### src/rtl/fetch_pkg.sv
// fetch_pkg: fetch FSM states and fetch-unit constants.
package fetch_pkg;
    typedef enum logic [2:0] {
        FETCH_REQ,
        FETCH_WAIT,
        FETCH_HOLD,
        FETCH_EXEC,
        FETCH_FAULT
    } fetch_state_t;
    localparam logic [31:0] NOP_INSTR            = 32'h0000_0013;
    localparam logic [31:0] DEFAULT_RESET_VECTOR = 32'h0000_0000;
endpackage

### src/rtl/instructions_pkg.sv
// instructions_pkg: decode-side selector for the next-PC source.
package instructions_pkg;
    typedef enum logic [0:0] {
        PC_INPUT_PC_PLUS_4,
        PC_INPUT_ALU
    } pc_input_sel_t;
endpackage

### src/rtl/pc_fetch_unit_if.sv
// pc_fetch_unit_if: control, instruction-memory and decode handshake signals of the fetch unit.
interface pc_fetch_unit_if;
    instructions_pkg::pc_input_sel_t pc_input_sel;
    logic [31:0] alu_result;
    logic        pc_update;
    logic        imem_req_valid;
    logic        imem_req_ready;
    logic [31:0] imem_req_addr;
    logic        imem_resp_valid;
    logic [31:0] imem_resp_data;
    logic        instr_valid;
    logic        instr_ready;
    logic [31:0] instr_out;
    logic [31:0] instr_pc;
    logic [31:0] pc_plus_4;
    logic        fetch_fault;
    modport master (
        input  pc_input_sel, alu_result, pc_update, imem_req_ready, imem_resp_valid,
               imem_resp_data, instr_ready,
        output imem_req_valid, imem_req_addr, instr_valid, instr_out, instr_pc,
               pc_plus_4, fetch_fault
    );
    modport slave (
        output pc_input_sel, alu_result, pc_update, imem_req_ready, imem_resp_valid,
               imem_resp_data, instr_ready,
        input  imem_req_valid, imem_req_addr, instr_valid, instr_out, instr_pc,
               pc_plus_4, fetch_fault
    );
endinterface

### src/rtl/pc_next_calc.sv
// pc_next_calc: next-PC mux and jump-target alignment check.
module pc_next_calc
    import instructions_pkg::*;
(
    input  logic [31:0]   pc,
    input  pc_input_sel_t pc_input_sel,
    input  logic [31:0]   alu_result,
    output logic [31:0]   next_pc,
    output logic          misaligned
);
    assign next_pc    = pc_input_sel == PC_INPUT_ALU ? alu_result & ~32'h1 : pc + 32'd4;
    assign misaligned = pc_input_sel == PC_INPUT_ALU && alu_result[1];
endmodule

### src/rtl/pc_fetch_unit.sv
// pc_fetch_unit: single-outstanding instruction fetch with decode hand-off and sticky misaligned-target fault.
module pc_fetch_unit
    import fetch_pkg::*;
#(
    parameter logic [31:0] RESET_VECTOR = DEFAULT_RESET_VECTOR
) (
    input logic             clk,
    input logic             reset,
    pc_fetch_unit_if.master bus
);
    fetch_state_t state, state_next;
    logic [31:0] pc, next_pc, instr_out, instr_pc;
    logic        misaligned, capture, load_pc, set_fault, fetch_fault;

    pc_next_calc u_next (
        .pc           (pc),
        .pc_input_sel (bus.pc_input_sel),
        .alu_result   (bus.alu_result),
        .next_pc      (next_pc),
        .misaligned   (misaligned)
    );

    always_ff @(posedge clk)
        state <= reset ? FETCH_REQ : state_next;

    always_comb begin
        state_next = state;
        capture    = 1'b0;
        load_pc    = 1'b0;
        set_fault  = 1'b0;
        case (state)
            FETCH_REQ:  state_next = bus.imem_req_ready ? FETCH_WAIT : FETCH_REQ;
            FETCH_WAIT: begin
                capture    = bus.imem_resp_valid;
                state_next = bus.imem_resp_valid ? FETCH_HOLD : FETCH_WAIT;
            end
            FETCH_HOLD: state_next = bus.instr_ready ? FETCH_EXEC : FETCH_HOLD;
            FETCH_EXEC: begin
                load_pc    = bus.pc_update && !misaligned;
                set_fault  = bus.pc_update && misaligned;
                state_next = !bus.pc_update ? FETCH_EXEC : misaligned ? FETCH_FAULT : FETCH_REQ;
            end
            default:    state_next = FETCH_FAULT;
        endcase
    end

    always_ff @(posedge clk) begin
        if (reset) begin
            pc          <= RESET_VECTOR;
            instr_out   <= NOP_INSTR;
            instr_pc    <= RESET_VECTOR;
            fetch_fault <= 1'b0;
        end else begin
            if (load_pc) pc <= next_pc;
            if (capture) begin
                instr_out <= bus.imem_resp_data;
                instr_pc  <= pc;
            end
            if (set_fault) fetch_fault <= 1'b1;
        end
    end

    // Request is suppressed while reset is held so memory never sees a fetch in the reset cycle.
    assign bus.imem_req_valid = state == FETCH_REQ && !reset;
    assign bus.imem_req_addr  = pc;
    assign bus.instr_valid    = state == FETCH_HOLD;
    assign bus.instr_out      = instr_out;
    assign bus.instr_pc       = instr_pc;
    assign bus.pc_plus_4      = instr_pc + 32'd4;
    assign bus.fetch_fault    = fetch_fault;
endmodule

### src/flat_wrapper.sv
// flat-port wrapper written by rule: the top's interface ports become plain ports
module pc_fetch_unit_flat import fetch_pkg::*;
#(
    parameter logic [31:0] RESET_VECTOR = DEFAULT_RESET_VECTOR
)
  (clk, reset, bus_pc_input_sel, bus_alu_result, bus_pc_update, bus_imem_req_ready, bus_imem_resp_valid, bus_imem_resp_data, bus_instr_ready, bus_imem_req_valid, bus_imem_req_addr, bus_instr_valid, bus_instr_out, bus_instr_pc, bus_pc_plus_4, bus_fetch_fault);
  pc_fetch_unit_if bus_i ();
  input logic clk;
  input logic reset;
  input wire logic [$bits(bus_i.pc_input_sel)-1:0] bus_pc_input_sel;
  input wire logic [$bits(bus_i.alu_result)-1:0] bus_alu_result;
  input wire logic [$bits(bus_i.pc_update)-1:0] bus_pc_update;
  input wire logic [$bits(bus_i.imem_req_ready)-1:0] bus_imem_req_ready;
  input wire logic [$bits(bus_i.imem_resp_valid)-1:0] bus_imem_resp_valid;
  input wire logic [$bits(bus_i.imem_resp_data)-1:0] bus_imem_resp_data;
  input wire logic [$bits(bus_i.instr_ready)-1:0] bus_instr_ready;
  output wire logic [$bits(bus_i.imem_req_valid)-1:0] bus_imem_req_valid;
  output wire logic [$bits(bus_i.imem_req_addr)-1:0] bus_imem_req_addr;
  output wire logic [$bits(bus_i.instr_valid)-1:0] bus_instr_valid;
  output wire logic [$bits(bus_i.instr_out)-1:0] bus_instr_out;
  output wire logic [$bits(bus_i.instr_pc)-1:0] bus_instr_pc;
  output wire logic [$bits(bus_i.pc_plus_4)-1:0] bus_pc_plus_4;
  output wire logic [$bits(bus_i.fetch_fault)-1:0] bus_fetch_fault;
  assign bus_i.pc_input_sel = bus_pc_input_sel;
  assign bus_i.alu_result = bus_alu_result;
  assign bus_i.pc_update = bus_pc_update;
  assign bus_i.imem_req_ready = bus_imem_req_ready;
  assign bus_i.imem_resp_valid = bus_imem_resp_valid;
  assign bus_i.imem_resp_data = bus_imem_resp_data;
  assign bus_i.instr_ready = bus_instr_ready;
  assign bus_imem_req_valid = bus_i.imem_req_valid;
  assign bus_imem_req_addr = bus_i.imem_req_addr;
  assign bus_instr_valid = bus_i.instr_valid;
  assign bus_instr_out = bus_i.instr_out;
  assign bus_instr_pc = bus_i.instr_pc;
  assign bus_pc_plus_4 = bus_i.pc_plus_4;
  assign bus_fetch_fault = bus_i.fetch_fault;
  pc_fetch_unit #(.RESET_VECTOR(RESET_VECTOR)) u_core (.clk(clk), .reset(reset), .bus(bus_i));
endmodule
### config.mk
export PLATFORM = ihp-sg13g2
export DESIGN_NAME = pc_fetch_unit_flat
export DESIGN_NICKNAME = d
export VERILOG_FILES = /design/src/rtl/fetch_pkg.sv /design/src/rtl/instructions_pkg.sv /design/src/rtl/pc_fetch_unit_if.sv /design/src/rtl/pc_next_calc.sv /design/src/rtl/pc_fetch_unit.sv /design/src/flat_wrapper.sv
export SDC_FILE = /design/constraint.sdc
export NUM_CORES = 1
export LEC_CHECK = 0
export BUFFER_PORTS_ARGS = -buffer_cell sg13g2_buf_2
export CAP_MARGIN = 0
export CELL_PAD_IN_SITES_DETAIL_PLACEMENT = 1
export CELL_PAD_IN_SITES_GLOBAL_PLACEMENT = 1
export CORE_UTILIZATION = 36
export CTS_CLUSTER_SIZE = 4
export DETAILED_ROUTE_END_ITERATION = 7
export PLACE_DENSITY_LB_ADDON = 0.1
export SLEW_MARGIN = 0
export SYNTH_ARGS = -nofsm -noshare
export SYNTH_HDL_FRONTEND = slang
export SYNTH_SLANG_ARGS = --single-unit
### constraint.sdc
create_clock -name clk -period 1.6 [get_ports clk]
set_input_delay 0.48 -clock clk [delete_from_list [all_inputs] [get_ports clk]]
set_output_delay 0.48 -clock clk [all_outputs]
set_load 0.02 [all_outputs]
=== Word-level counts from Yosys, hierarchy flattened ===
Index checks and enable logic that the tools add are counted.

* Output and inout port bits: 131
* Input port bits: 71
* Logic and storage cells: 27
* Bits in registers: 100

* Add/subtract/negate cells: 2
* Reductions and logical operators: 7
* Multiplexer cells: 10
* Equal/unequal tests: 3

{| class="wikitable"
|+ Operator list
! cell !! number
|-
| 32-bit by 3-bit adder with 32-bit output, second input constant || 2
|-
| 32-bit 2-to-1 mux || 1
|-
| 3-bit case mux with 4 select lines || 1
|-
| 3-bit by 2-bit == test with 1-bit output, second input constant || 2
|-
| 3-bit 2-to-1 mux || 2
|-
| 1-bit 2-to-1 mux || 5
|-
| 1-bit logical AND || 4
|-
| 3-bit by 1-bit == test with 1-bit output, second input constant || 1
|-
| 3-bit logical NOT || 1
|-
| 1-bit logical NOT || 2
|-
| 2-bit 2-to-1 mux || 1
|}

=== Longest topological paths before layout ===
Gate-level depths: netlist of run 1.

* Depth in word-level cells: 4
* Mapped depth: 9
* Mapped depth without buffers: 5

=== Hierarchy ===
A second synthesis of run 1 with hierarchy kept.

* Cell total of the unflattened synthesis: 721
* Area total of the unflattened synthesis: 10846.5 um^2

{| class="wikitable"
|+ By module, submodules not included
! module !! cells each !! sequential area each (um^2) !! area an instance (um^2) !! times used
|-
| pc_fetch_unit || 534 || 4898.9 || 8972.2 || 1
|-
| pc_next_calc || 187 || 0.0 || 1874.3 || 1
|}

=== Worst setup path before layout of run 1 ===
OpenSTA, ideal clock, no wires.

* Path kind: register to output
* Start: register u_core.instr_pc[2] (netlist: u_core.bus.instr_pc[2])
* End: output bus_pc_plus_4[19]
* Path slack: -178 ps
* Stages on the path, launching flop included: 10
* Required time: 1120 ps
* Arrival: 1298 ps
* Buffers on the path: 4
* Cells stage by stage: dfrbpq_1 -> buf_8 -> and4_1 -> buf_2 -> nand4_1 -> buf_2 -> nor3_2 -> buf_4 -> nand3_1 -> xnor2_1

* Longest elaborated chain between the ends: 1

{| class="wikitable"
|+ RTL lines
! item !! RTL line !! text
|-
| start, declared || pc_fetch_unit.sv:12 || <nowiki>logic [31:0] pc, next_pc, instr_out, instr_pc;</nowiki>
|-
| start signal, assigned || pc_fetch_unit.sv:57 || <nowiki>instr_pc <= pc;</nowiki>
|-
| 32-bit by 3-bit adder with 32-bit output || pc_fetch_unit.sv:69 || <nowiki>assign bus.pc_plus_4 = instr_pc + 32'd4;</nowiki>
|-
| end, declared || flat_wrapper.sv:22 || <nowiki>output wire logic [$bits(bus_i.pc_plus_4)-1:0] bus_pc_plus_4;</nowiki>
|}

No other way between the ends.

=== Final worst setup path of run 1 ===
* Start: register u_core.instr_pc[5] (netlist: u_core.bus.instr_pc[5])
* End: output bus_pc_plus_4[24]

The elaborated chain is that of the path after synthesis.

==> results.py, run 1 <==
metrics = {
    "final_layout": {
        "ff_latch_area_um2": 4810,
        "mostFrequentLayoutCells": "buf_2 (208), nand2_1 (150), buf_1 (123)",
        "fin_area_um2": 14200,
        "layout-drive-gt1-share_pct": 23.4,
        "num_antenna_cells": 0,
        "num-fill-cells": 2075,
        "nNetsFinal": 1147,
        "fin_util_pct": 50.7,
        "final_common_cell": "buf_2",
        "multi_input_area_um2": 4750,
        "syn_to_final_growth_pct": 38.5,
    },
    "grt": {
        "grt-ovfl-total": 0,
        "grt_pass1_vias": 6331,
        "grt_max_degree": 17,
        "antenna_found_initial": 0,
        "grt_pass1_wl_um": 45200,
        "grtUsageTotal_pct": 9.56,
    },
    "floorplan": {
        "std_cell_rows": 44,
        "die_w_um": 204,
        "start_util_pct": 36.6,
        "tapCellCount": 0,
        "dieHeight_um": 204,
        "io_pins": 202,
        "dieArea_um2": 41500,
        "core-area_um2": 27900,
    },
    "clocking": {
        "htreeDepth": 4,
        "cts_tree": "done",
        "clk_latency_ns": 0.31,
        "clock_sinks": 98,
        "clock-root-buffer": "buf_8",
        "clk_path_buf_depth": 2,
        "clkTransAtPathRegs_ns": 0.03,
        "cts_made_buffers": 17,
    },
    "yosys": {
        "ys_warn_count": 1,
        "avgSynthCellArea_um2": 15.0,
        "synthCells": 683,
        "ys.flop_type": "dfrbpq_1",
        "netlist_area_um2": 10200,
        "synthTopCellsByArea": "dfrbpq_1 (47%), nand2_1 (11%), a21oi_1 (7.0%), xnor2_1 (3.7%), buf_1 (3.0%)",
        "yosys.area.top_type_share_pct": 46.9,
        "seq_area_frac_synth_pct": 46.9,
        "synth_cell_type_count": 34,
        "synth-seq-cells": 98,
        "netlist.top_cell.by_area": "dfrbpq_1",
    },
    "sta": {
        "slew_headroom_pct": 86.0,
        "hold_viol": 0,
        "timing.final.crit_share_pct": 128,
        "hold_ws_ns": 0.286,
        "tns_ns": -7.77,
        "finalSetupViolations": 24,
        "rsz0062_at_grt": "true",
        "tightest_slew_ns": 0.351,
        "setup_ws_ns": -0.441,
        "drv_fanout": 1,
        "drv_slew": 0,
        "fmax_mhz": 490,
        "clock_skew_ns": 0.00814,
        "min_period_ns": 2.04,
    },
    "pwr": {
        "peakVddDrop_v": 0.00855,
        "powerDensity_nw_per_um2": 428,
        "power_leakage_nw": 819,
    },
    "routing": {
        "dr.pass1.iters": 4,
        "wl_metal4_um": 365,
        "metal2Wirelength_um": 15900,
        "num_vias": 5823,
        "wl_per_cell_um": 27.2,
        "drcViolationCount": 0,
        "dr.first_iter.drc_count": 205,
        "wirelength_um": 29600,
        "via_per_inst": 5.35,
        "dr_wl_metal3_um": 13300,
        "antenna_left": 0,
    },
    "setup_path": {
        "worstPathArrival_ns": 1.56,
        "critPathBufInv": 3,
        "slowest_delay_ns": 0.20,
        "worstPathMaxFanout": 5,
        "crit_chain": "and4_2 -> nand4_1 -> buf_2 -> nor3_2 -> buf_2 -> nand3_1 -> xnor2_1 -> buf_2",
        "cp.required_ns": 1.12,
        "critPathLaunchType": "flip-flop",
        "crit_family": "simple AND/OR/NAND/NOR gates",
        "cpMostUsedCell": "buf_2",
        "critical_path_class": "reg2out",
        "crit_slowest_cell": "and4_2",
        "crit_path_end_kind": "primary output",
    },
    "place": {
        "placed_cell_area_um2": 13200,
        "gp_congestion": 0.572,
        "dp_hpwl_um": 24600,
        "portBuffers": 197,
    },
    "hold_path": {
        "hold_path.class": "reg2reg",
    },
    "run_status": {
        "status": "complete, but fails checks",
        "violations": "fanout limit, setup timing",
    },
    "job": {
        "cap_violations": 0,
    },
}
==> worst register-to-register path, stage by stage, from the launching register on <==
cell and delay, ns:
dfrbpq_1 0.24, nand4_1 0.12, buf_1 0.15, nor3_2 0.22
buf_1 0.17, nand4_1 0.14, xor2_1 0.13, o21ai_1 0.12
==> cells by family after synthesis <==
family          Yosys count  synth area share, %
compound gates          138                 12.9
xor+xnor                 39                 5.53
buf+inv                  82                 6.83
flops                    98                 46.9
mux                       4                0.709
other cells               2                0.142
simple gates            320                 26.9
==> state kept, by name, indices dropped and copies added (netlist names) <==
register and flops:
u_core.bus.imem_req_addr 31, u_core.bus.instr_out 32, u_core.state 3, u_core.bus.fetch_fault 1
u_core.bus.instr_pc 31
==> worst paths after layout <==
kind	slack (ns)	to	cells past startpoint	start
min reg2reg	0.29	u_core.bus.imem_req_addr[1]	2	u_core.bus.imem_req_addr[1]
max	-0.44	bus_pc_plus_4[24]	8	u_core.bus.instr_pc[5]
min	0.29	u_core.bus.imem_req_addr[1]	2	u_core.bus.imem_req_addr[1]
max reg2reg	0.18	u_core.bus.imem_req_addr[21]	7	u_core.bus.imem_req_addr[4]
==> what timing repair did <==
action	CTS	global route
endpoints found under the setup margin	25	27
setup buffers	7	5
hold buffers	0	0
pin swaps	12	10
gates resized for setup	10	4
==> metal layers <==
layer	GRT usage [%]	share of wire [%]	up-vias
Metal1	-	-	3101
Metal2	23.9	54	2639
Metal3	15.2	45	83
Metal4	0	1.2	0
Metal5	0	0	-
==> where the power goes <==
group / switching, W / internal [W]
Clock: 0.000786 / 0.00152
Combinational: 0.000234 / 0.000143
Sequential: 0.0000175 / 0.00337
==> per-stage QoR <==
| step | std cells | setup WS [ns] | power [W] |
|---|---|---|---|
| after floorplan | 782 | -0.0888 | 0.00361 |
| after global placement | 1049 | -0.0913 | 0.00378 |
| after detailed placement | 1050 | -0.122 | 0.00379 |
| after CTS | 1087 | -0.455 | 0.00611 |
| after global routing | 1088 | -0.593 | 0.00627 |
| final | 1088 | -0.441 | 0.00607 |
==> area by class of cell <==
type / count / area share (%)
Inverter: 18 / 0.691
Timing Repair Buffer: 339 / 20.9
Clock buffer: 17 / 5.29
Multi-Input combinational cell: 501 / 33.5
Clock inverter: 14 / 0.537
Sequential cell: 98 / 33.9
Tie cell: 101 / 5.17
==> cell usage after synthesis (2+ instances only) <==
library cell / count
or3_1: 3
dfrbpq_1: 98
nor3_2: 3
buf_4: 2
xor2_1: 13
nor4_2: 5
nand4_1: 16
inv_1: 18
nor2_1: 37
nor3_1: 14
a21oi_1: 79
or2_1: 8
nor4_1: 12
or4_1: 2
mux2_1: 4
a221oi_1: 2
xnor2_1: 26
a22oi_1: 20
buf_1: 43
buf_2: 13
and2_1: 8
nand2b_1: 4
a21o_1: 7
o21ai_1: 30
buf_8: 6
nand3_1: 34
nor2b_1: 7
nand2_1: 155
and3_1: 9
Power figures use the tool's default switching activity.
==> run 2, diff against run 1 <==
CORE_UTILIZATION = 37   (was 36)
SYNTH_HIERARCHICAL = 1   (was not set)
==> results.py, run 2 <==
metrics = {
    "routing": {
        "wirelength_um": 28300,
        "antenna_left": 0,
        "num_vias": 5842,
        "wl_per_cell_um": 25.2,
        "via_per_inst": 5.20,
        "drcViolationCount": 0,
        "dr.pass1.iters": 4,
        "dr.first_iter.drc_count": 178,
    },
    "yosys": {
        "avgSynthCellArea_um2": 15.0,
        "synth-seq-cells": 100,
        "synthTopCellsByArea": "dfrbpq_1 (45%), nand2_1 (16%), a21oi_1 (8.2%), xor2_1 (3.3%), buf_8 (3.3%)",
        "synthCells": 721,
        "ys.flop_type": "dfrbpq_1",
        "yosysMostFrequentCell": "nand2_1",
        "ys_warn_count": 5,
        "netlist.top_cell.by_area": "dfrbpq_1",
        "yosys.area.top_type_share_pct": 45.2,
        "synth_cell_type_count": 29,
        "seq_area_frac_synth_pct": 45.2,
        "netlist_area_um2": 10800,
        "synth_common_cells": "nand2_1 (232), dfrbpq_1 (100), a21oi_1 (98)",
    },
    "sta": {
        "tightest_slew_ns": 0.310,
        "setup_ws_ns": -0.299,
        "timing.final.crit_share_pct": 119,
        "drv_slew": 0,
        "hold_viol": 0,
        "min_period_ns": 1.90,
        "drv_fanout": 1,
        "fmax_mhz": 527,
        "slew_headroom_pct": 87.6,
        "clock_skew_ns": 0.00505,
        "finalSetupViolations": 25,
        "rsz0062_at_grt": "true",
        "hold_ws_ns": 0.287,
    },
    "final_layout": {
        "fin_area_um2": 14600,
        "nNetsFinal": 1184,
        "final_common_cell": "nand2_1",
        "fin_util_pct": 51.5,
        "num_antenna_cells": 0,
        "layout-drive-gt1-share_pct": 23.2,
        "syn_to_final_growth_pct": 34.8,
        "mostFrequentLayoutCells": "nand2_1 (232), buf_2 (213), buf_1 (107)",
        "finalNonFillerCells": 1123,
    },
    "pwr": {
        "peakVddDrop_v": 0.0190,
        "p_seq_share_pct": 56.4,
        "p_int_w": 0.00510,
        "switchingPower_w": 0.00102,
        "combPwrFrac_pct": 6.0,
        "switching_share_pct": 16.7,
        "power_leakage_nw": 817,
        "finalPower_w": 0.00612,
        "power_frac_clock_pct": 37.6,
        "powerDensity_nw_per_um2": 418,
    },
    "floorplan": {
        "dieHeight_um": 206,
        "start_util_pct": 38.2,
        "core-area_um2": 28400,
        "die_w_um": 206,
        "std_cell_rows": 44,
        "dieArea_um2": 42500,
        "io_pins": 202,
        "tapCellCount": 0,
    },
    "setup_path": {
        "crit_path_end_kind": "primary output",
        "crit_chain": "and4_2 -> buf_1 -> buf_8 -> and4_1 -> buf_2 -> nand2_1 -> xnor2_1 -> buf_2",
        "slowest_delay_ns": 0.22,
        "crit_slowest_cell": "and4_2",
        "cp.required_ns": 1.12,
        "worstPathArrival_ns": 1.42,
        "critPathLaunchType": "flip-flop",
        "cpMostUsedCell": "buf_2",
        "worstPathMaxFanout": 4,
        "critical_path_class": "reg2out",
    },
    "grt": {
        "grt_pass1_wl_um": 43200,
        "grt_max_degree": 17,
        "grtUsageTotal_pct": 8.87,
        "grt_pass1_vias": 6332,
        "grt_util_metal3_pct": 14.0,
        "busiest_layer": "Metal2",
        "grt-ovfl-total": 0,
        "antenna_found_initial": 0,
        "grt.metal4_usage_pct": 0,
        "gr-usage-metal2_pct": 22.4,
    },
    "place": {
        "dp.cells": 1088,
        "placed_cell_area_um2": 13700,
        "dp_hpwl_um": 22700,
        "portBuffers": 200,
        "gp_congestion": 0.567,
    },
    "clocking": {
        "clk_latency_ns": 0.30,
        "cts_tree": "done",
        "clock-root-buffer": "buf_8",
        "htreeDepth": 4,
        "cts_hold_buf": 0,
        "clk_path_buf_depth": 2,
        "clock_sinks": 100,
        "clkTransAtPathRegs_ns": 0.03,
        "cts_made_buffers": 17,
    },
    "job": {
        "cap_violations": 0,
    },
    "run_status": {
        "violations": "fanout limit, setup timing",
        "status": "complete, but fails checks",
    },
    "hold_path": {
        "hold_path.class": "reg2reg",
    },
}
-- run 2: changes by cell type in the layout (fill, tap and decap cells not counted), sizes merged, moves of 6 or more --
cell,before,now
a22oi,20,0
and4,1,8
inv,32,21
nand2,155,232
buf,356,350
nor2,38,13
nor4,17,9
nor3,17,10
xnor2,26,17
nor2b,7,15
xor2,13,25
a21o,7,1
a21oi,79,98
or4,2,15
-- run 2: timing repair --
item                                   CTS  global route
setup endpoints to repair               25            25
pin swaps                                8            11
resized for setup                       14             3
setup buffers                            2             5
endpoints found under the hold margin    0             0
-- run 2: per-layer routing --
layer / wire length [µm] / up-vias
Metal2: 15800 / 2613
Metal5: 0 / -
Metal4: 148 / 0
Metal1: - / 3204
Metal3: 12300 / 25
-- run 2: worst paths after layout --
kind | depth (start not counted) | startpoint | slack (ns) | end
min reg2reg | 2 | u_core/bus.fetch_fault | 0.29 | u_core/bus.fetch_fault
max reg2reg | 7 | u_core/bus.imem_req_addr[5] | 0.18 | u_core/bus.imem_req_addr[26]
max | 8 | u_core/bus.instr_pc[5] | -0.30 | bus_pc_plus_4[14]
min | 2 | u_core/bus.fetch_fault | 0.29 | u_core/bus.fetch_fault
-- run 2: metrics by stage --
step	TNS (ns)	setup slack, ns
2_1_floorplan	0	0.000110
3_3_place_gp	0	0.0489
3_5_place_dp	0	0.0144
4_1_cts	-4.81	-0.262
5_1_grt	-7.50	-0.410
6_report	-5.14	-0.299
-- run 2: layout make-up --
type                       count  area (µm²)
clock inverter                12        65.3
sequential                   100        4900
timing repair buffer         333        2940
multi-input combinational    552        5190
tie                          100         726
inverter                       9        49.0
clock buffer                  17         749
fill                        2112       13800
-- run 2: cells by family after synthesis --
group,share of synthesized area [%]
buffers and inverters,7.33
AND/OR/NAND/NOR,30.2
multiplexers,0.836
XOR/XNOR,5.62
AO/OA/AOI/OAI,10.8
other,0.0669
flip-flops,45.2
-- run 2: power by group through the flow --
stage	clock network, W	registers (W)	logic [W]
finish	0.00230	0.00345	0.000369
floorplan	0	0.00350	0.000200
global placement	0	0.00348	0.000367
detailed placement	0	0.00348	0.000370
CTS	0.00235	0.00345	0.000372
global route	0.00246	0.00345	0.000416
-- run 2: worst max-delay path: cells and delay by family (launching register included) --
| kind | cells | cell delay, ns |
|---|---|---|
| DFF | 1 | 0.18 |
| buffers and inverters | 4 | 0.39 |
| xor gates and xnor gates | 1 | 0.11 |
| and+or+nand+nor | 3 | 0.44 |
==> run 3, diff against run 2 <==
CELL_PAD_IN_SITES_DETAIL_PLACEMENT = 0   (was 1)
==> results.py, run 3 (same netlist as run 2, synthesis figures left out) <==
metrics = {
    "run_status": {
        "status": "complete, but fails checks",
        "violations": "fanout limit, setup timing",
    },
    "hold_path": {
        "hold_path.class": "reg2reg",
    },
    "sta": {
        "timing.final.crit_share_pct": 115,
        "min_period_ns": 1.84,
        "clock_skew_ns": 0.00536,
        "hold_ws_ns": 0.287,
        "drv_slew": 0,
        "tightest_slew_ns": 0.306,
        "slew_headroom_pct": 87.8,
        "fmax_mhz": 545,
        "finalSetupViolations": 25,
        "setup_ws_ns": -0.236,
        "hold_viol": 0,
        "drv_fanout": 1,
        "rsz0062_at_grt": "true",
    },
    "setup_path": {
        "cp.required_ns": 1.12,
        "worstPathArrival_ns": 1.36,
        "crit_path_end_kind": "primary output",
        "critical_path_class": "reg2out",
        "critPathLaunchType": "flip-flop",
        "worstPathMaxFanout": 4,
    },
    "place": {
        "placed_cell_area_um2": 13700,
        "dp_hpwl_um": 21500,
        "portBuffers": 200,
        "gp_congestion": 0.567,
    },
    "pwr": {
        "peakVddDrop_v": 0.0207,
        "powerDensity_nw_per_um2": 418,
        "power_leakage_nw": 927,
    },
    "grt": {
        "grt_max_degree": 17,
        "grt-ovfl-total": 0,
        "grt_pass1_wl_um": 40800,
        "antenna_found_initial": 0,
        "grtUsageTotal_pct": 8.37,
        "grt_pass1_vias": 6257,
    },
    "final_layout": {
        "nNetsFinal": 1184,
        "fin_area_um2": 14600,
        "num_antenna_cells": 0,
        "num-fill-cells": 1730,
        "layout-drive-gt1-share_pct": 23.2,
        "fin_util_pct": 51.4,
        "mostFrequentLayoutCells": "nand2_1 (232), buf_2 (214), buf_1 (107)",
        "final_common_cell": "nand2_1",
        "syn_to_final_growth_pct": 34.8,
    },
    "routing": {
        "antenna_left": 0,
        "wirelength_um": 26400,
        "via_per_inst": 5.12,
        "dr.first_iter.drc_count": 191,
        "metal2Wirelength_um": 14200,
        "dr_wl_metal3_um": 12000,
        "wl_metal4_um": 153,
        "wl_per_cell_um": 23.5,
        "num_vias": 5753,
        "drcViolationCount": 0,
        "dr.pass1.iters": 4,
    },
    "job": {
        "cap_violations": 0,
    },
    "clocking": {
        "clk_latency_ns": 0.30,
        "cts_tree": "done",
        "clk_path_buf_depth": 2,
        "clock_sinks": 100,
        "cts_hold_buf": 0,
        "htreeDepth": 4,
        "clkTransAtPathRegs_ns": 0.03,
        "clock-root-buffer": "buf_8",
        "cts_made_buffers": 17,
    },
    "floorplan": {
        "start_util_pct": 38.2,
        "die_w_um": 206,
        "io_pins": 202,
        "core-area_um2": 28400,
        "tapCellCount": 0,
        "std_cell_rows": 44,
        "dieArea_um2": 42500,
        "dieHeight_um": 206,
    },
}
-- run 3: cell types whose count changed in the layout (fill, tap and decap cells not counted) --
cell | previous run | this run
buf_2 | 213 | 214
buf_8 | 6 | 7
nor3_1 | 3 | 5
nor2_2 | 1 | 2
nor3_2 | 7 | 5
buf_4 | 8 | 6
nor2_1 | 12 | 11
-- run 3: through the flow --
| step | std cells | power, W | setup WS (ns) | setup TNS (ns) |
|---|---|---|---|---|
| 6_report | 1123 | 0.00611 | -0.236 | -4.25 |
| 5_1_grt | 1123 | 0.00631 | -0.344 | -7.42 |
| 4_1_cts | 1119 | 0.00616 | -0.249 | -4.58 |
| 3_5_place_dp | 1088 | 0.00385 | 0.0371 | 0 |
| 3_3_place_gp | 1088 | 0.00385 | 0.0489 | 0 |
| 2_1_floorplan | 820 | 0.00370 | 0.000110 | 0 |
-- run 3: timing repair --
item / in CTS / in global routing
resized for setup: 11 / 6
endpoints found under the setup margin: 25 / 26
setup buffers: 2 / 5
pin swaps: 3 / 6
-- run 3: power by group --
| group | internal, W | switching (W) |
|---|---|---|
| sequential | 0.00343 | 0.0000177 |
| clock | 0.00152 | 0.000773 |
| combinational | 0.000145 | 0.000220 |
-- run 3: layout make-up --
class | instances | area, µm² | area share [%]
timing repair buffer | 333 | 2950 | 20.2
inverter | 9 | 49.0 | 0.335
clock buffer | 17 | 749 | 5.13
clock inverter | 12 | 65.3 | 0.447
tie | 100 | 726 | 4.96
multi-input combinational | 552 | 5180 | 35.5
sequential | 100 | 4900 | 33.5
-- run 3: path summary, 6_finish.rpt --
path                                     from                            to  slack [ns]  depth (start not counted)
hold / removal         u_core/bus.fetch_fault        u_core/bus.fetch_fault        0.29                          2
setup / recovery       u_core/bus.instr_pc[5]             bus_pc_plus_4[15]       -0.24                          7
hold reg to reg        u_core/bus.fetch_fault        u_core/bus.fetch_fault        0.29                          2
setup reg to reg  u_core/bus.imem_req_addr[5]  u_core/bus.imem_req_addr[26]        0.20                          7
-- run 3: worst max-delay path, stage by stage (launching register included) --
cell and delay [ns]:
dfrbpq_1 0.18, and4_2 0.22, buf_1 0.10, buf_8 0.08, and4_1 0.14, and3_1 0.14, xor2_1 0.10, buf_2 0.11
-- run 3: layer usage --
metal   vias up  track usage (%)  share of wire, %
Metal5        -                0             0.030
Metal4        4                0              0.58
Metal3       37             14.0                45
Metal2     2515             20.1                54
Metal1     3197                -                 -
